<file path="src/rtl/portal_pkg.sv">
// Shared Portal 2D display types and constants: RGB444 colour, key/background/grid
// colours, screen extents and level map size.
package portal_pkg;

  typedef logic [11:0] rgb444_t;

  localparam rgb444_t KEY_COLOR  = 12'hF0F;
  localparam rgb444_t BG_COLOR   = 12'h000;
  localparam rgb444_t GRID_COLOR = 12'h444;

  localparam int unsigned SCREEN_W = 640;
  localparam int unsigned SCREEN_H = 480;

  localparam int unsigned MAP_W = 100;
  localparam int unsigned MAP_H = 100;

endpackage

</file>
<file path="src/rtl/map_pixel_pipe_if.sv">
// Scan-position, player-position, ROM and colour-output bundle of map_pixel_pipe.
// slave = the pixel pipe, master = the top level / ROMs that surround it.
interface map_pixel_pipe_if;
  import portal_pkg::*;

  logic          pix_en;
  logic [9:0]    col_addr;
  logic [8:0]    row_addr;
  logic [9:0]    player_x;
  logic [8:0]    player_y;
  logic          pos_valid;
  logic [13:0]   map_addr;
  rgb444_t       map_data;
  logic [7:0]    spr_addr;
  rgb444_t       spr_data;
  rgb444_t       pix_data;
  logic          pix_valid;

  modport slave (
    input  pix_en, col_addr, row_addr, player_x, player_y, pos_valid,
    input  map_data, spr_data,
    output map_addr, spr_addr, pix_data, pix_valid
  );

  modport master (
    output pix_en, col_addr, row_addr, player_x, player_y, pos_valid,
    output map_data, spr_data,
    input  map_addr, spr_addr, pix_data, pix_valid
  );

endinterface

</file>
<file path="src/rtl/map_pixel_pipe_pos_dbuf.sv">
// Player position double buffer: shadow loads on i_load, active copies at frame start.
// At frame start the outputs already show the value being latched, so the whole frame uses it.
module pos_dbuf (
  input  logic       clk,
  input  logic       rst,
  input  logic       i_frame_start,
  input  logic       i_load,
  input  logic [9:0] i_x,
  input  logic [8:0] i_y,
  output logic [9:0] o_x,
  output logic [8:0] o_y
);

  logic [9:0] r_sh_x, r_act_x;
  logic [8:0] r_sh_y, r_act_y;
  logic [9:0] w_next_x;
  logic [8:0] w_next_y;

  // Shadow bypass: a load coinciding with frame start goes straight to active.
  assign w_next_x = i_load ? i_x : r_sh_x;
  assign w_next_y = i_load ? i_y : r_sh_y;

  always_ff @(posedge clk) begin
    if (rst) begin
      r_sh_x  <= '0;
      r_sh_y  <= '0;
      r_act_x <= '0;
      r_act_y <= '0;
    end else begin
      if (i_load) begin
        r_sh_x <= i_x;
        r_sh_y <= i_y;
      end
      if (i_frame_start) begin
        r_act_x <= w_next_x;
        r_act_y <= w_next_y;
      end
    end
  end

  assign o_x = i_frame_start ? w_next_x : r_act_x;
  assign o_y = i_frame_start ? w_next_y : r_act_y;

endmodule

</file>
<file path="src/rtl/map_pixel_pipe.sv">
// Two-beat pixel pipeline: 4x-upscaled level map with a keyed 16x16 player sprite on top.
// Optional MAP_GRID_EN overlays a grid on map pixels whose col/row low nibble is zero.
module map_pixel_pipe #(
  parameter int unsigned         MAP_W     = portal_pkg::MAP_W,
  parameter int unsigned         MAP_H     = portal_pkg::MAP_H,
  parameter int unsigned         SCALE_SH  = 2,
  parameter int unsigned         SPR_SZ    = 16,
  parameter portal_pkg::rgb444_t KEY_COLOR = portal_pkg::KEY_COLOR,
  parameter portal_pkg::rgb444_t BG_COLOR  = portal_pkg::BG_COLOR
) (
  input  logic             clk,
  input  logic             rst,
  map_pixel_pipe_if.slave  bus
);
  import portal_pkg::*;

  localparam int unsigned MAP_PX_W = MAP_W << SCALE_SH;
  localparam int unsigned MAP_PX_H = MAP_H << SCALE_SH;
  localparam int unsigned SPR_SH   = $clog2(SPR_SZ);

  logic       w_frame_start;
  logic [9:0] w_ax;
  logic [8:0] w_ay;
  logic       w_on_screen, w_in_map, w_in_spr;
  logic [13:0] w_map_idx;
  logic [9:0] w_dx;
  logic [8:0] w_dy;
  logic [7:0] w_spr_idx;
  rgb444_t    w_color;

  logic        r_in_map, r_in_spr, r_s1_valid;
  logic [13:0] r_map_addr;
  logic [7:0]  r_spr_addr;
  rgb444_t     r_pix_data;
  logic        r_pix_valid;
`ifdef MAP_GRID_EN
  logic w_grid;
  logic r_grid;
`endif

  assign w_frame_start = bus.pix_en && (bus.col_addr == '0) && (bus.row_addr == '0);

  pos_dbuf u_pos_dbuf (
    .clk           (clk),
    .rst           (rst),
    .i_frame_start (w_frame_start),
    .i_load        (bus.pos_valid),
    .i_x           (bus.player_x),
    .i_y           (bus.player_y),
    .o_x           (w_ax),
    .o_y           (w_ay)
  );

  // Stage 1: region tests and ROM addresses from the scan position.
  assign w_on_screen = (32'(bus.col_addr) < SCREEN_W) && (32'(bus.row_addr) < SCREEN_H);
  assign w_in_map    = w_on_screen && (32'(bus.col_addr) < MAP_PX_W) &&
                       (32'(bus.row_addr) < MAP_PX_H);
  assign w_map_idx   = 14'(((32'(bus.row_addr) >> SCALE_SH) * MAP_W) +
                           (32'(bus.col_addr) >> SCALE_SH));

  // Differences are only meaningful once col>=ax / row>=ay, so no wrap is ever accepted.
  assign w_dx      = bus.col_addr - w_ax;
  assign w_dy      = bus.row_addr - w_ay;
  assign w_in_spr  = w_on_screen && (bus.col_addr >= w_ax) && (bus.row_addr >= w_ay) &&
                     (32'(w_dx) < SPR_SZ) && (32'(w_dy) < SPR_SZ);
  assign w_spr_idx = 8'({w_dy[SPR_SH-1:0], w_dx[SPR_SH-1:0]});

`ifdef MAP_GRID_EN
  assign w_grid = w_in_map && ((bus.col_addr[3:0] == '0) || (bus.row_addr[3:0] == '0));
`endif

  // Stage 2: sprite over map over background, ROM data arriving against stage-1 addresses.
  always_comb begin
    w_color = BG_COLOR;
    if (r_in_spr && (bus.spr_data != KEY_COLOR)) begin
      w_color = bus.spr_data;
    end else if (r_in_map) begin
`ifdef MAP_GRID_EN
      w_color = r_grid ? GRID_COLOR : bus.map_data;
`else
      w_color = bus.map_data;
`endif
    end
  end

  always_ff @(posedge clk) begin
    if (rst) begin
      r_in_map    <= 1'b0;
      r_in_spr    <= 1'b0;
      r_s1_valid  <= 1'b0;
      r_map_addr  <= '0;
      r_spr_addr  <= '0;
      r_pix_data  <= '0;
      r_pix_valid <= 1'b0;
`ifdef MAP_GRID_EN
      r_grid      <= 1'b0;
`endif
    end else if (bus.pix_en) begin
      r_in_map    <= w_in_map;
      r_in_spr    <= w_in_spr;
      r_s1_valid  <= 1'b1;
      r_map_addr  <= w_in_map ? w_map_idx : '0;
      r_spr_addr  <= w_in_spr ? w_spr_idx : '0;
      r_pix_data  <= w_color;
      r_pix_valid <= r_s1_valid;
`ifdef MAP_GRID_EN
      r_grid      <= w_grid;
`endif
    end
  end

  assign bus.map_addr  = r_map_addr;
  assign bus.spr_addr  = r_spr_addr;
  assign bus.pix_data  = r_pix_data;
  assign bus.pix_valid = r_pix_valid;

endmodule

</file>
<file path="src/flat_wrapper.sv">
// flat-port wrapper written by rule: the top's interface ports become plain ports
module map_pixel_pipe_flat import portal_pkg::*;
#(
  parameter int unsigned         MAP_W     = portal_pkg::MAP_W,
  parameter int unsigned         MAP_H     = portal_pkg::MAP_H,
  parameter int unsigned         SCALE_SH  = 2,
  parameter int unsigned         SPR_SZ    = 16,
  parameter portal_pkg::rgb444_t KEY_COLOR = portal_pkg::KEY_COLOR,
  parameter portal_pkg::rgb444_t BG_COLOR  = portal_pkg::BG_COLOR
)
  (clk, rst, bus_pix_en, bus_col_addr, bus_row_addr, bus_player_x, bus_player_y, bus_pos_valid, bus_map_data, bus_spr_data, bus_map_addr, bus_spr_addr, bus_pix_data, bus_pix_valid);
  map_pixel_pipe_if bus_i ();
  input  logic clk;
  input  logic rst;
  input wire logic [$bits(bus_i.pix_en)-1:0] bus_pix_en;
  input wire logic [$bits(bus_i.col_addr)-1:0] bus_col_addr;
  input wire logic [$bits(bus_i.row_addr)-1:0] bus_row_addr;
  input wire logic [$bits(bus_i.player_x)-1:0] bus_player_x;
  input wire logic [$bits(bus_i.player_y)-1:0] bus_player_y;
  input wire logic [$bits(bus_i.pos_valid)-1:0] bus_pos_valid;
  input wire logic [$bits(bus_i.map_data)-1:0] bus_map_data;
  input wire logic [$bits(bus_i.spr_data)-1:0] bus_spr_data;
  output wire logic [$bits(bus_i.map_addr)-1:0] bus_map_addr;
  output wire logic [$bits(bus_i.spr_addr)-1:0] bus_spr_addr;
  output wire logic [$bits(bus_i.pix_data)-1:0] bus_pix_data;
  output wire logic [$bits(bus_i.pix_valid)-1:0] bus_pix_valid;
  assign bus_i.pix_en = bus_pix_en;
  assign bus_i.col_addr = bus_col_addr;
  assign bus_i.row_addr = bus_row_addr;
  assign bus_i.player_x = bus_player_x;
  assign bus_i.player_y = bus_player_y;
  assign bus_i.pos_valid = bus_pos_valid;
  assign bus_i.map_data = bus_map_data;
  assign bus_i.spr_data = bus_spr_data;
  assign bus_map_addr = bus_i.map_addr;
  assign bus_spr_addr = bus_i.spr_addr;
  assign bus_pix_data = bus_i.pix_data;
  assign bus_pix_valid = bus_i.pix_valid;
  map_pixel_pipe #(.MAP_W(MAP_W), .MAP_H(MAP_H), .SCALE_SH(SCALE_SH), .SPR_SZ(SPR_SZ), .KEY_COLOR(KEY_COLOR), .BG_COLOR(BG_COLOR)) u_core (.clk(clk), .rst(rst), .bus(bus_i));
endmodule
</file>
<file path="config.mk">
export PLATFORM = ihp-sg13g2
export DESIGN_NAME = map_pixel_pipe_flat
export DESIGN_NICKNAME = d
export VERILOG_FILES = /design/src/rtl/portal_pkg.sv /design/src/rtl/map_pixel_pipe_if.sv /design/src/rtl/map_pixel_pipe_pos_dbuf.sv /design/src/rtl/map_pixel_pipe.sv /design/src/flat_wrapper.sv
export SDC_FILE = /design/constraint.sdc
export NUM_CORES = 1
export LEC_CHECK = 0
export ABC_CLOCK_PERIOD_IN_PS = 2140
export BUFFER_PORTS_ARGS = -buffer_cell sg13g2_buf_1
export CORE_ASPECT_RATIO = 1.25
export CORE_MARGIN = 20
export CORE_UTILIZATION = 51
export CTS_CLUSTER_DIAMETER = 60
export DETAILED_ROUTE_END_ITERATION = 16
export PLACE_DENSITY = 0.86
export SLEW_MARGIN = 30
export SYNTH_ARGS = -nofsm -noshare
export SYNTH_HDL_FRONTEND = slang
export SYNTH_SLANG_ARGS = --single-unit
</file>
<file path="constraint.sdc">
create_clock -name clk -period 2.14 [get_ports clk]
set_input_delay 0.428 -clock clk [delete_from_list [all_inputs] [get_ports clk]]
set_output_delay 0.428 -clock clk [all_outputs]
set_load 0.03 [all_outputs]
</file>
==> results of run 1 <==
cell usage in the layout, fill, tap and decap left out, types with 3 or more instances in the layout:
cell type / instances
tiehi: 76
nor4_2: 6
a21oi_2: 6
xnor2_1: 35
or2_1: 11
buf_8: 4
buf_4: 6
a22oi_1: 24
nand3_1: 15
or4_1: 3
and2_1: 9
buf_1: 286
nor3_2: 9
mux2_1: 15
nand4_1: 8
a21o_1: 16
nand2_1: 52
nor2b_1: 34
buf_16: 20
nor3_1: 25
nor4_1: 4
buf_2: 21
nor2_1: 89
nand3b_1: 8
and3_1: 6
a21oi_1: 60
xor2_1: 11
dfrbpq_1: 76
nand2b_1: 13
inv_1: 31
a221oi_1: 12
o21ai_1: 55
metal layers:
layer	global-route usage	share of wire	wire, um
Metal4	0.00794	0.095	2430
Metal3	0.132	0.36	9200
Metal2	0.287	0.54	13900
Metal5	0	0.0012	31
stage by stage:
step	TNS (ns)	util	cell area (um^2)
global route	-1.98	0.710	13300
detailed placement	-4.58	0.644	12100
CTS	-0.175	0.697	13100
global placement	-4.22	0.644	12100
finish	-0.876	0.710	13300
floorplan	-0.132	-	10600
final cells by class:
type / count / area, um^2
clock buffer: 17 / 749
multi-input combinational: 541 / 5540
inverter: 29 / 161
tie: 76 / 552
clock inverter: 4 / 21.8
sequential: 76 / 3720
timing repair buffer: 320 / 2610
fill: 847 / 5450
path summary, 6_finish.rpt:
| kind | from | to | slack (ns) |
|---|---|---|---|
| max | bus_row_addr[0] | u_core.bus.spr_addr[5] | -0.13 |
| min | u_core.bus.spr_addr[1] | u_core.bus.spr_addr[1] | 0.28 |
| max reg2reg | u_core.u_pos_dbuf.r_act_y[1] | u_core.bus.spr_addr[5] | 0.10 |
| min reg2reg | u_core.bus.spr_addr[1] | u_core.bus.spr_addr[1] | 0.28 |
kinds of logic after synthesis:
kind of cell	count (synthesis)
simple gates	306
mux	16
other cells	1
xor+xnor	46
compound gates	173
buf+inv	81
flops	76
worst min-delay path, stage by stage, from the launching register on:
cell and delay [ns]:
dfrbpq_1 0.17, nand2_1 0.04, o21ai_1 0.04
sequential cells by signal, summed over array words and instances, names as in the netlist:
register	cells
u_core.u_pos_dbuf.r_sh_x	10
u_core.bus.pix_valid	1
u_core.r_in_spr	1
u_core.bus.pix_data	12
u_core.bus.map_addr	14
u_core.bus.spr_addr	8
u_core.u_pos_dbuf.r_sh_y	9
u_core.u_pos_dbuf.r_act_x	10
u_core.r_s1_valid	1
u_core.u_pos_dbuf.r_act_y	9
u_core.r_in_map	1
repair_timing:
item | CTS | global route
setup endpoints to repair | 9 | 13
pin swaps | 18 | 13
hold endpoints to repair | 0 | 0
setup buffers | 11 | 15
gates resized for setup | 20 | 19
power breakdown:
part | switching [mW] | internal (mW)
Combinational | 0.310 | 0.222
Clock | 0.494 | 1.12
Sequential | 0.0112 | 1.98
==> metrics.cfg, run 1 <==
[job]
maxCapViolations=0

[logic_synthesis]
muxShareOfSynthArea=0.0294
seq_area_frac_synth=0.375
synth.distinct_cells=42
yosys.area_share.simple=0.275
synth_compound_area_frac=0.176
synth_common_cells=90 x nor2_1, 76 x dfrbpq_1, 64 x a21oi_1
yosysTopAreaCell=dfrbpq_1
ys_seq_elements=76
yosysWarnings=1
synth_comb_area_leader=simple AND/OR/NAND/NOR gates
synth.avg_cell_area_um2=14.2
synth_top_area_frac=0.375
synthTopCellsByArea=dfrbpq_1 37%, nor2_1 6.6%, a21oi_1 5.8%
synth.cell_area_mm2=0.00993
postSynthCellCount=699
synthFlopType=dfrbpq_1
synth.most_common_cell=nor2_1
yosys.area_share.xor_xnor=0.0672

[timing]
max_freq_mhz=441
rsz0062_at_grt=yes
setup_viol=9
fin_ws_ns=-0.127
skew_ns=0.00562
hold_violations=0
final_max_slew_viol_count=0
tightest_slew_ns=0.260
finalCritPeriodShare=1.06
timing.hold.ws_ns=0.279
slew_headroom=0.896
drv_fanout=1
fin_crit_ns=2.27

[place]
preCtsSetupSlack_ns=-0.448
place_inst=1016
globalplace.congestion=0.537
portBuffers=100
dpl.hpwl_um=19100

[grt]
grt_antenna_before_repair=0
grt_max_degree=17
grt_pass1_vias=5775
grt_first_pass_wirelength_um=37900
groute.usage.overall=0.103
grt_overflow=0

[drt]
detailedRoute.firstPassIterationCount=5
via_per_inst=5.91
drc=0
dr.first_iter.drc_count=526
routedWlPerCell_um=24.0
vias=6280
wirelength_um=25500
antenna_left=0

[cts]
htreeDepth=4
clk_pin_slew_worst_paths_ns=0.03
root_buffer=buf_8
cts.sinks=76
tritoncts.num_buffers=17
cts_tree=built
insertion_delay_ns=0.30
hold_buffers=0
clockBufferDepth=2

[worst_setup_path]
slowest_stage=o21ai_1
crit_chain=buf_1 -> nor4_2 -> nand4_1 -> buf_2 -> nor3_1 -> o21ai_1 -> buf_1 -> buf_1 -> a21o_1 -> a22oi_1 -> o21ai_1 -> or3_1 -> a221oi_1 -> nand3_1 -> buf_4 -> o21ai_1
crit_fanout=8
critPathCaptureType=register
cp.arrival_ns=2.43
worstRegToRegCells=13
critPathRequiredTime_ns=2.31
critical-path-max-stage-delay_ns=0.20
worstSetupPathType=in2reg
path_delay_family=simple AND/OR/NAND/NOR gates
startpoint_type=primary input
cp.depth=16
critPathBufInv=5

[floorplanning]
tapCellCount=0
die_w_um=165
dieArea_mm2=0.0323
row_count=40
fp.dieH_um=196
start_util=0.528
coreArea_mm2=0.0188
io_pins=101

[final_layout]
antenna_cells=0
layout.cells.non_filler=1063
drive_above_1_share=0.0800
fin_nets=1127
area.growth.synth_to_final_pct=34.4

[min_path]
hold_path.class=reg2reg
hold_path_depth=2

[run_status]
violations=max-fanout violations, negative setup slack
status=complete, but fails checks

[power_and_ir_drop]
p_total_mw=4.14
power_density_mw_per_mm2=310
peakVddDrop_mv=9.25
leakage_nw=435

No activity file was read; power rests on OpenSTA's default activity.
==> run 2: changes to the inputs <==
- CELL_PAD_IN_SITES_DETAIL_PLACEMENT: default -> 1
- CELL_PAD_IN_SITES_GLOBAL_PLACEMENT: default -> 1
- CORE_UTILIZATION: 51 -> 41
- PLACE_DENSITY: 0.86 -> 0.88
==> metrics.cfg, run 2 (synthesized netlist as in run 1, its figures left out) <==
[drt]
wirelength_um=34000  ; +33%
detailedRoute.firstPassIterationCount=5  ; unchanged
vias=6852  ; +9.1%
routedWlPerCell_um=31.7  ; +32%
drc=0  ; unchanged
dr.first_iter.drc_count=711  ; +35%
via_per_inst=6.40  ; +8.3%
antenna_left=0  ; unchanged

[cts]
hold_buffers=0  ; unchanged
root_buffer=buf_8
insertion_delay_ns=0.32  ; +0.02 ns
clockBufferDepth=2  ; unchanged
cts_tree=built
clk_pin_slew_worst_paths_ns=0.03  ; about the same
cts.sinks=76  ; unchanged
tritoncts.num_buffers=17  ; unchanged
htreeDepth=4  ; unchanged

[place]
place_inst=1025  ; +0.89%
dpl.hpwl_um=21300  ; +12%
placed_area_mm2=0.0122  ; +0.75%
globalplace.congestion=0.499  ; -7.1%
portBuffers=100  ; unchanged

[timing]
tightest_slew_ns=0.312  ; +0.0521 ns
max_freq_mhz=423  ; -4.1%
fin_ws_ns=-0.225  ; -0.0977 ns
hold_violations=0  ; unchanged
slew_headroom=0.875  ; -0.0208
final_max_slew_viol_count=0  ; unchanged
drv_fanout=1  ; unchanged
finalCritPeriodShare=1.10  ; +0.0456
fin_crit_ns=2.36  ; +0.0976 ns
rsz0062_at_grt=yes
skew_ns=0.0306  ; +0.0250 ns
setup_viol=9  ; unchanged
timing.hold.ws_ns=0.282  ; +0.00243 ns

[final_layout]
area.growth.synth_to_final_pct=35.1
fin_area_mm2=0.0134  ; +0.53%
seqCellArea_mm2=0.00372  ; unchanged
drive_above_1_share=0.0906  ; +0.0106
largest_register_ffs=14  ; unchanged
multi_input_area_mm2=0.00555  ; +0.26%
layout_common_cells=286 x buf_1, 88 x nor2_1, 76 x dfrbpq_1, 76 x tiehi, 60 x a21oi_1
antenna_cells=0  ; unchanged
layout.cells.non_filler=1071  ; +0.75%
final_common_cell=buf_1
nFillCells=1737  ; +110%
fin_util=0.569  ; -0.141
fin_nets=1135  ; +0.71%

[worst_setup_path]
path_delay_family=simple AND/OR/NAND/NOR gates
slowest_stage=and4_2
cp-endpoint=u_core.bus.spr_addr[4]
critPathBufInv=5  ; unchanged
cp.depth=16  ; unchanged
r2r_end=u_core.bus.spr_addr[4]
crit_chain=buf_16 -> nor4_2 -> and4_2 -> nand2_2 -> buf_2 -> nor3_2 -> buf_1 -> nor3_2 -> nor3_1 -> buf_1 -> nand2b_1 -> a21o_1 -> a221oi_1 -> nand3_1 -> buf_8 -> o21ai_1
r2r_slack_ns=0.01  ; -0.09 ns
startpoint_type=primary input
critPathRequiredTime_ns=2.30  ; about the same
critPathCaptureType=register
cp.arrival_ns=2.53  ; +0.10 ns
crit_fanout=8  ; unchanged
rr_startpoint=u_core.u_pos_dbuf.r_act_x[1]
critical-path-max-stage-delay_ns=0.26  ; +0.06 ns
crit_start=bus_col_addr[1]
worstSetupPathType=in2reg
worstRegToRegCells=14  ; +1

[run_status]
violations=max-fanout violations, negative setup slack
status=complete, but fails checks

[grt]
grt_antenna_before_repair=0  ; unchanged
grt_max_degree=17  ; unchanged
grt_pass1_vias=6365  ; +10%
grt_overflow=0  ; unchanged
grt_first_pass_wirelength_um=46100  ; +21%
groute.usage.overall=0.108  ; +0.00474

[power_and_ir_drop]
power.share.clock=0.393  ; +0.002
power_density_mw_per_mm2=314  ; +1.4%
p_seq_frac=0.472  ; -0.008
peakVddDrop_mv=4.98  ; -46%
comb_power_share=0.136  ; +0.008
switching_share=0.211  ; +0.0139
leakage_nw=578  ; +33%
p_sw_mw=0.889  ; +9.1%
p_int_mw=3.32  ; +0.14%

[floorplanning]
io_pins=101  ; unchanged
fp.dieH_um=214  ; +9.2%
dieArea_mm2=0.0384  ; +19%
die_w_um=179  ; +8.7%
start_util=0.421  ; -0.107
coreArea_mm2=0.0236  ; +26%
row_count=45  ; +13%
tapCellCount=0  ; unchanged

[job]
maxCapViolations=0  ; unchanged

[min_path]
hold_path.class=reg2reg

-- run 2: cell types whose count changed in the layout (fill, tap and decap cells not counted), sizes merged --
cell | previous run | this run
buf | 337 | 345
-- run 2: how the worst min path moves through the flow --
| stage | start | to | slack (ns) | depth (start not counted) |
|---|---|---|---|---|
| 2_1_floorplan | u_core.r_s1_valid | u_core.r_s1_valid | 0.27 | 2 |
| 3_3_place_gp | u_core.bus.spr_addr[0] | u_core.bus.spr_addr[0] | 0.27 | 2 |
| 3_5_place_dp | u_core.bus.spr_addr[1] | u_core.bus.spr_addr[1] | 0.28 | 2 |
| 4_1_cts | u_core.bus.spr_addr[1] | u_core.bus.spr_addr[1] | 0.29 | 2 |
| 5_1_grt | bus_player_y[6] | u_core.u_pos_dbuf.r_sh_y[6] | 0.29 | 3 |
| 6_report | u_core.bus.spr_addr[1] | u_core.bus.spr_addr[1] | 0.28 | 2 |
-- run 2: routing by layer --
metal,global-route usage,share of wire,wire length [um],vias to the layer above
Metal1,-,-,-,3135
Metal2,0.307,0.54,18500,3287
Metal3,0.137,0.35,12000,420
Metal4,0.00692,0.10,3440,10
Metal5,0,0.0014,48,-
-- run 2: worst register-to-register path, stage delays in order, from the launching register on --
cell      delay [ns]
dfrbpq_1        0.20
nor2b_2         0.06
o21ai_1         0.10
o21ai_1         0.19
and4_1          0.25
buf_1           0.11
nor3_2          0.05
nor3_1          0.19
buf_1           0.13
nand2b_1        0.06
a21o_1          0.11
a221oi_1        0.17
nand3_1         0.16
buf_8           0.12
o21ai_1         0.10
-- run 2: timing repair --
| action | in CTS | in global routing |
|---|---|---|
| hold endpoints to repair | 0 | 0 |
| setup endpoints to repair | 9 | 15 |
| setup buffers | 5 | 23 |
| pin swaps | 9 | 34 |
| gates resized for setup | 11 | 34 |
-- run 2: metrics by stage --
stage / setup TNS (ns) / setup slack (ns) / power, mW
2_1_floorplan: -0.132 / -0.0191 / 2.33
3_3_place_gp: -3.31 / -0.299 / 2.49
3_5_place_dp: -4.12 / -0.344 / 2.51
4_1_cts: -0.0676 / -0.0322 / 4.16
5_1_grt: -2.74 / -0.321 / 4.35
6_report: -1.76 / -0.225 / 4.21
-- run 2: area by class of cell --
type                    instances  share of cell area
clock buffers                  17              0.0558
tie cells                      76              0.0411
multi-input cells             541               0.414
flip-flops and latches         76               0.277
clock inverters                 4             0.00162
inverters                      29              0.0120
repair buffers                328               0.198
-- run 2: power groups by stage --
stage	combinational (mW)	sequential, mW	clock [mW]
detailed placement	0.507	2.00	0
CTS	0.524	1.99	1.65
global placement	0.489	2.00	0
finish	0.572	1.99	1.65
global route	0.624	1.99	1.73
floorplan	0.310	2.02	0
==> run 3: changes to the inputs <==
- BUFFER_PORTS_ARGS: -buffer_cell sg13g2_buf_1 -> default
- CORE_MARGIN: 20 -> default
- CORE_UTILIZATION: 41 -> 45
- DONT_BUFFER_PORTS: default -> 1
==> metrics.cfg, run 3 (synthesized netlist as in run 1, its figures left out) <==
[final_layout]
final_common_cell=buf_1
drive_above_1_share=0.0706  ; -0.0200
layout_common_cells=95 x buf_1, 89 x nor2_1, 76 x dfrbpq_1, 76 x tiehi, 61 x a21oi_1
nFillCells=1547  ; -11%
fin_nets=914  ; -19%
fin_util=0.537  ; -0.0318
antenna_cells=0  ; unchanged
seqCellArea_mm2=0.00372  ; unchanged
largest_register_ffs=14  ; unchanged
area.growth.synth_to_final_pct=16.4
multi_input_area_mm2=0.00552  ; -0.56%

[timing]
setup_viol=8  ; -1
fin_crit_ns=2.28  ; -0.0838 ns
skew_ns=0.00432  ; -0.0263 ns
drv_fanout=1  ; unchanged
slew_headroom=0.848  ; -0.0272
rsz0062_at_grt=yes
final_max_slew_viol_count=0  ; unchanged
max_freq_mhz=438  ; +3.7%
timing.setup.tns_ns=-0.623  ; +1.13 ns
finalCritPeriodShare=1.07  ; -0.0392
hold_violations=0  ; unchanged
fin_ws_ns=-0.141  ; +0.0838 ns
tightest_slew_ns=0.381  ; +0.0682 ns

[drt]
detailedRoute.firstPassIterationCount=4  ; -1
wl_metal3_um=9170  ; -24%
vias=5454  ; -20%
via_per_inst=6.42  ; +0.29%
dr.first_iter.drc_count=427  ; -40%
dr_wl_metal4_um=1650  ; -52%
drt-metal2-wl_um=14500  ; -21%
drc=0  ; unchanged
wirelength_um=25300  ; -25%
routedWlPerCell_um=29.8  ; -6.1%
antenna_left=0  ; unchanged

[cts]
hold_buffers=0  ; unchanged
root_buffer=buf_8
tritoncts.num_buffers=17  ; unchanged
cts_tree=built
insertion_delay_ns=0.30  ; -0.02 ns
clk_pin_slew_worst_paths_ns=0.03  ; about the same
htreeDepth=4  ; unchanged
cts.sinks=76  ; unchanged
clockBufferDepth=2  ; unchanged

[floorplanning]
fp.dieH_um=201  ; -6.0%
coreArea_mm2=0.0215  ; -8.7%
row_count=43  ; -4.4%
start_util=0.461  ; +0.0403
die_w_um=168  ; -6.3%
tapCellCount=0  ; unchanged
io_pins=101  ; unchanged
dieArea_mm2=0.0338  ; -12%

[grt]
grt_max_degree=70  ; +53
grt_antenna_before_repair=0  ; unchanged
grt_pass1_vias=5317  ; -16%
groute.usage.overall=0.100  ; -0.00744
grt_overflow=0  ; unchanged
grt_first_pass_wirelength_um=38000  ; -18%

[place]
dpl.hpwl_um=19400  ; -9.0%
portBuffers=0  ; -100%
globalplace.congestion=0.488  ; -2.2%

[worst_setup_path]
cp.arrival_ns=2.43  ; -0.10 ns
critical-path-max-stage-delay_ns=0.25  ; about the same
critPathBufInv=2  ; -3
worstRegToRegCells=12  ; -2
crit_chain=nor4_2 -> and4_2 -> a21oi_1 -> buf_1 -> or2_2 -> a22oi_1 -> a22oi_1 -> nand3b_1 -> a221oi_1 -> nand3b_1 -> nand3_1 -> buf_8 -> o21ai_1
crit_fanout=8  ; unchanged
slowest_stage=and4_2
critPathRequiredTime_ns=2.29  ; about the same
startpoint_type=primary input
rr_startpoint=u_core.u_pos_dbuf.r_act_x[1]
path_delay_family=simple AND/OR/NAND/NOR gates
r2r_slack_ns=-0.01  ; -0.02 ns
worstSetupPathType=in2reg
critPathCaptureType=register
r2r_end=u_core.bus.spr_addr[2]

[min_path]
hold_end=u_core.r_s1_valid
hold_start=rst
hold_path_depth=1  ; -1
hold_path.class=in2reg

[run_status]
status=complete, but fails checks
violations=max-fanout violations, negative setup slack

[power_and_ir_drop]
peakVddDrop_mv=7.21  ; +45%
leakage_nw=585  ; +1.3%
power_density_mw_per_mm2=342  ; +9.0%

[job]
maxCapViolations=0  ; unchanged

[run 3: where the power goes]
group / switching [mW] / total (mW) / internal [mW]
registers: 0.0350 / 2.01 / 1.98
logic: 0.197 / 0.338 / 0.141
clock network: 0.484 / 1.61 / 1.12
[run 3: area by class of cell]
class                           count  share of cell area
Clock buffer                       17              0.0648
Timing Repair Buffer              107              0.0722
Tie cell                           76              0.0477
Inverter                           29              0.0140
Sequential cell                    76               0.322
Multi-Input combinational cell    541               0.477
Clock inverter                      4             0.00188
[run 3: stage by stage]
| step | instances | hold WS (ns) | power, mW | cell area (um^2) | worst slack, ns |
|---|---|---|---|---|---|
| after floorplan | 774 | 0.275 | 2.33 | 10600 | -0.0191 |
| after global placement | 816 | 0.280 | 2.33 | 10600 | -0.168 |
| after detailed placement | 816 | 0.302 | 2.36 | 10600 | -0.372 |
| after CTS | 838 | 0.194 | 3.98 | 11400 | -0.0379 |
| after global routing | 850 | 0.186 | 4.07 | 11600 | -0.163 |
| final | 850 | 0.189 | 3.96 | 11600 | -0.141 |
[run 3: repair_timing]
action | CTS | global route
pin swaps | 5 | 14
cloned | 0 | 0
resized for setup | 2 | 8
setup buffers | 1 | 12
hold endpoints to repair | 0 | 0
endpoints found under the setup margin | 7 | 9
[run 3: layer usage]
| metal | track usage | vias to the layer above | part of all wire |
|---|---|---|---|
| Metal1 | - | 2692 | - |
| Metal2 | 0.290 | 2554 | 0.57 |
| Metal3 | 0.127 | 208 | 0.36 |
| Metal4 | 0.00621 | 0 | 0.065 |
| Metal5 | 0 | - | 0 |
[run 3: worst max-delay path by stage]
| stage | from | end | slack (ns) | cells after the start |
|---|---|---|---|---|
| 2_1_floorplan | bus_col_addr[6] | u_core.bus.spr_addr[2] | -0.02 | 13 |
| 3_3_place_gp | bus_row_addr[0] | u_core.bus.spr_addr[3] | -0.17 | 13 |
| 3_5_place_dp | bus_col_addr[8] | u_core.bus.spr_addr[2] | -0.37 | 13 |
| 4_1_cts | bus_col_addr[8] | u_core.bus.spr_addr[2] | -0.04 | 13 |
| 5_1_grt | bus_col_addr[7] | u_core.bus.spr_addr[2] | -0.16 | 13 |
| 6_report | bus_col_addr[7] | u_core.bus.spr_addr[2] | -0.14 | 13 |
[run 3: worst register-to-register path, stage by stage (launching register included)]
cell,delay (ns)
dfrbpq_1,0.20
nor2b_2,0.07
o21ai_1,0.13
o21ai_1,0.20
and4_1,0.25
nor4_2,0.07
or4_1,0.25
mux2_1,0.16
or3_1,0.15
a221oi_1,0.11
nand3_1,0.16
buf_8,0.12
o21ai_1,0.13
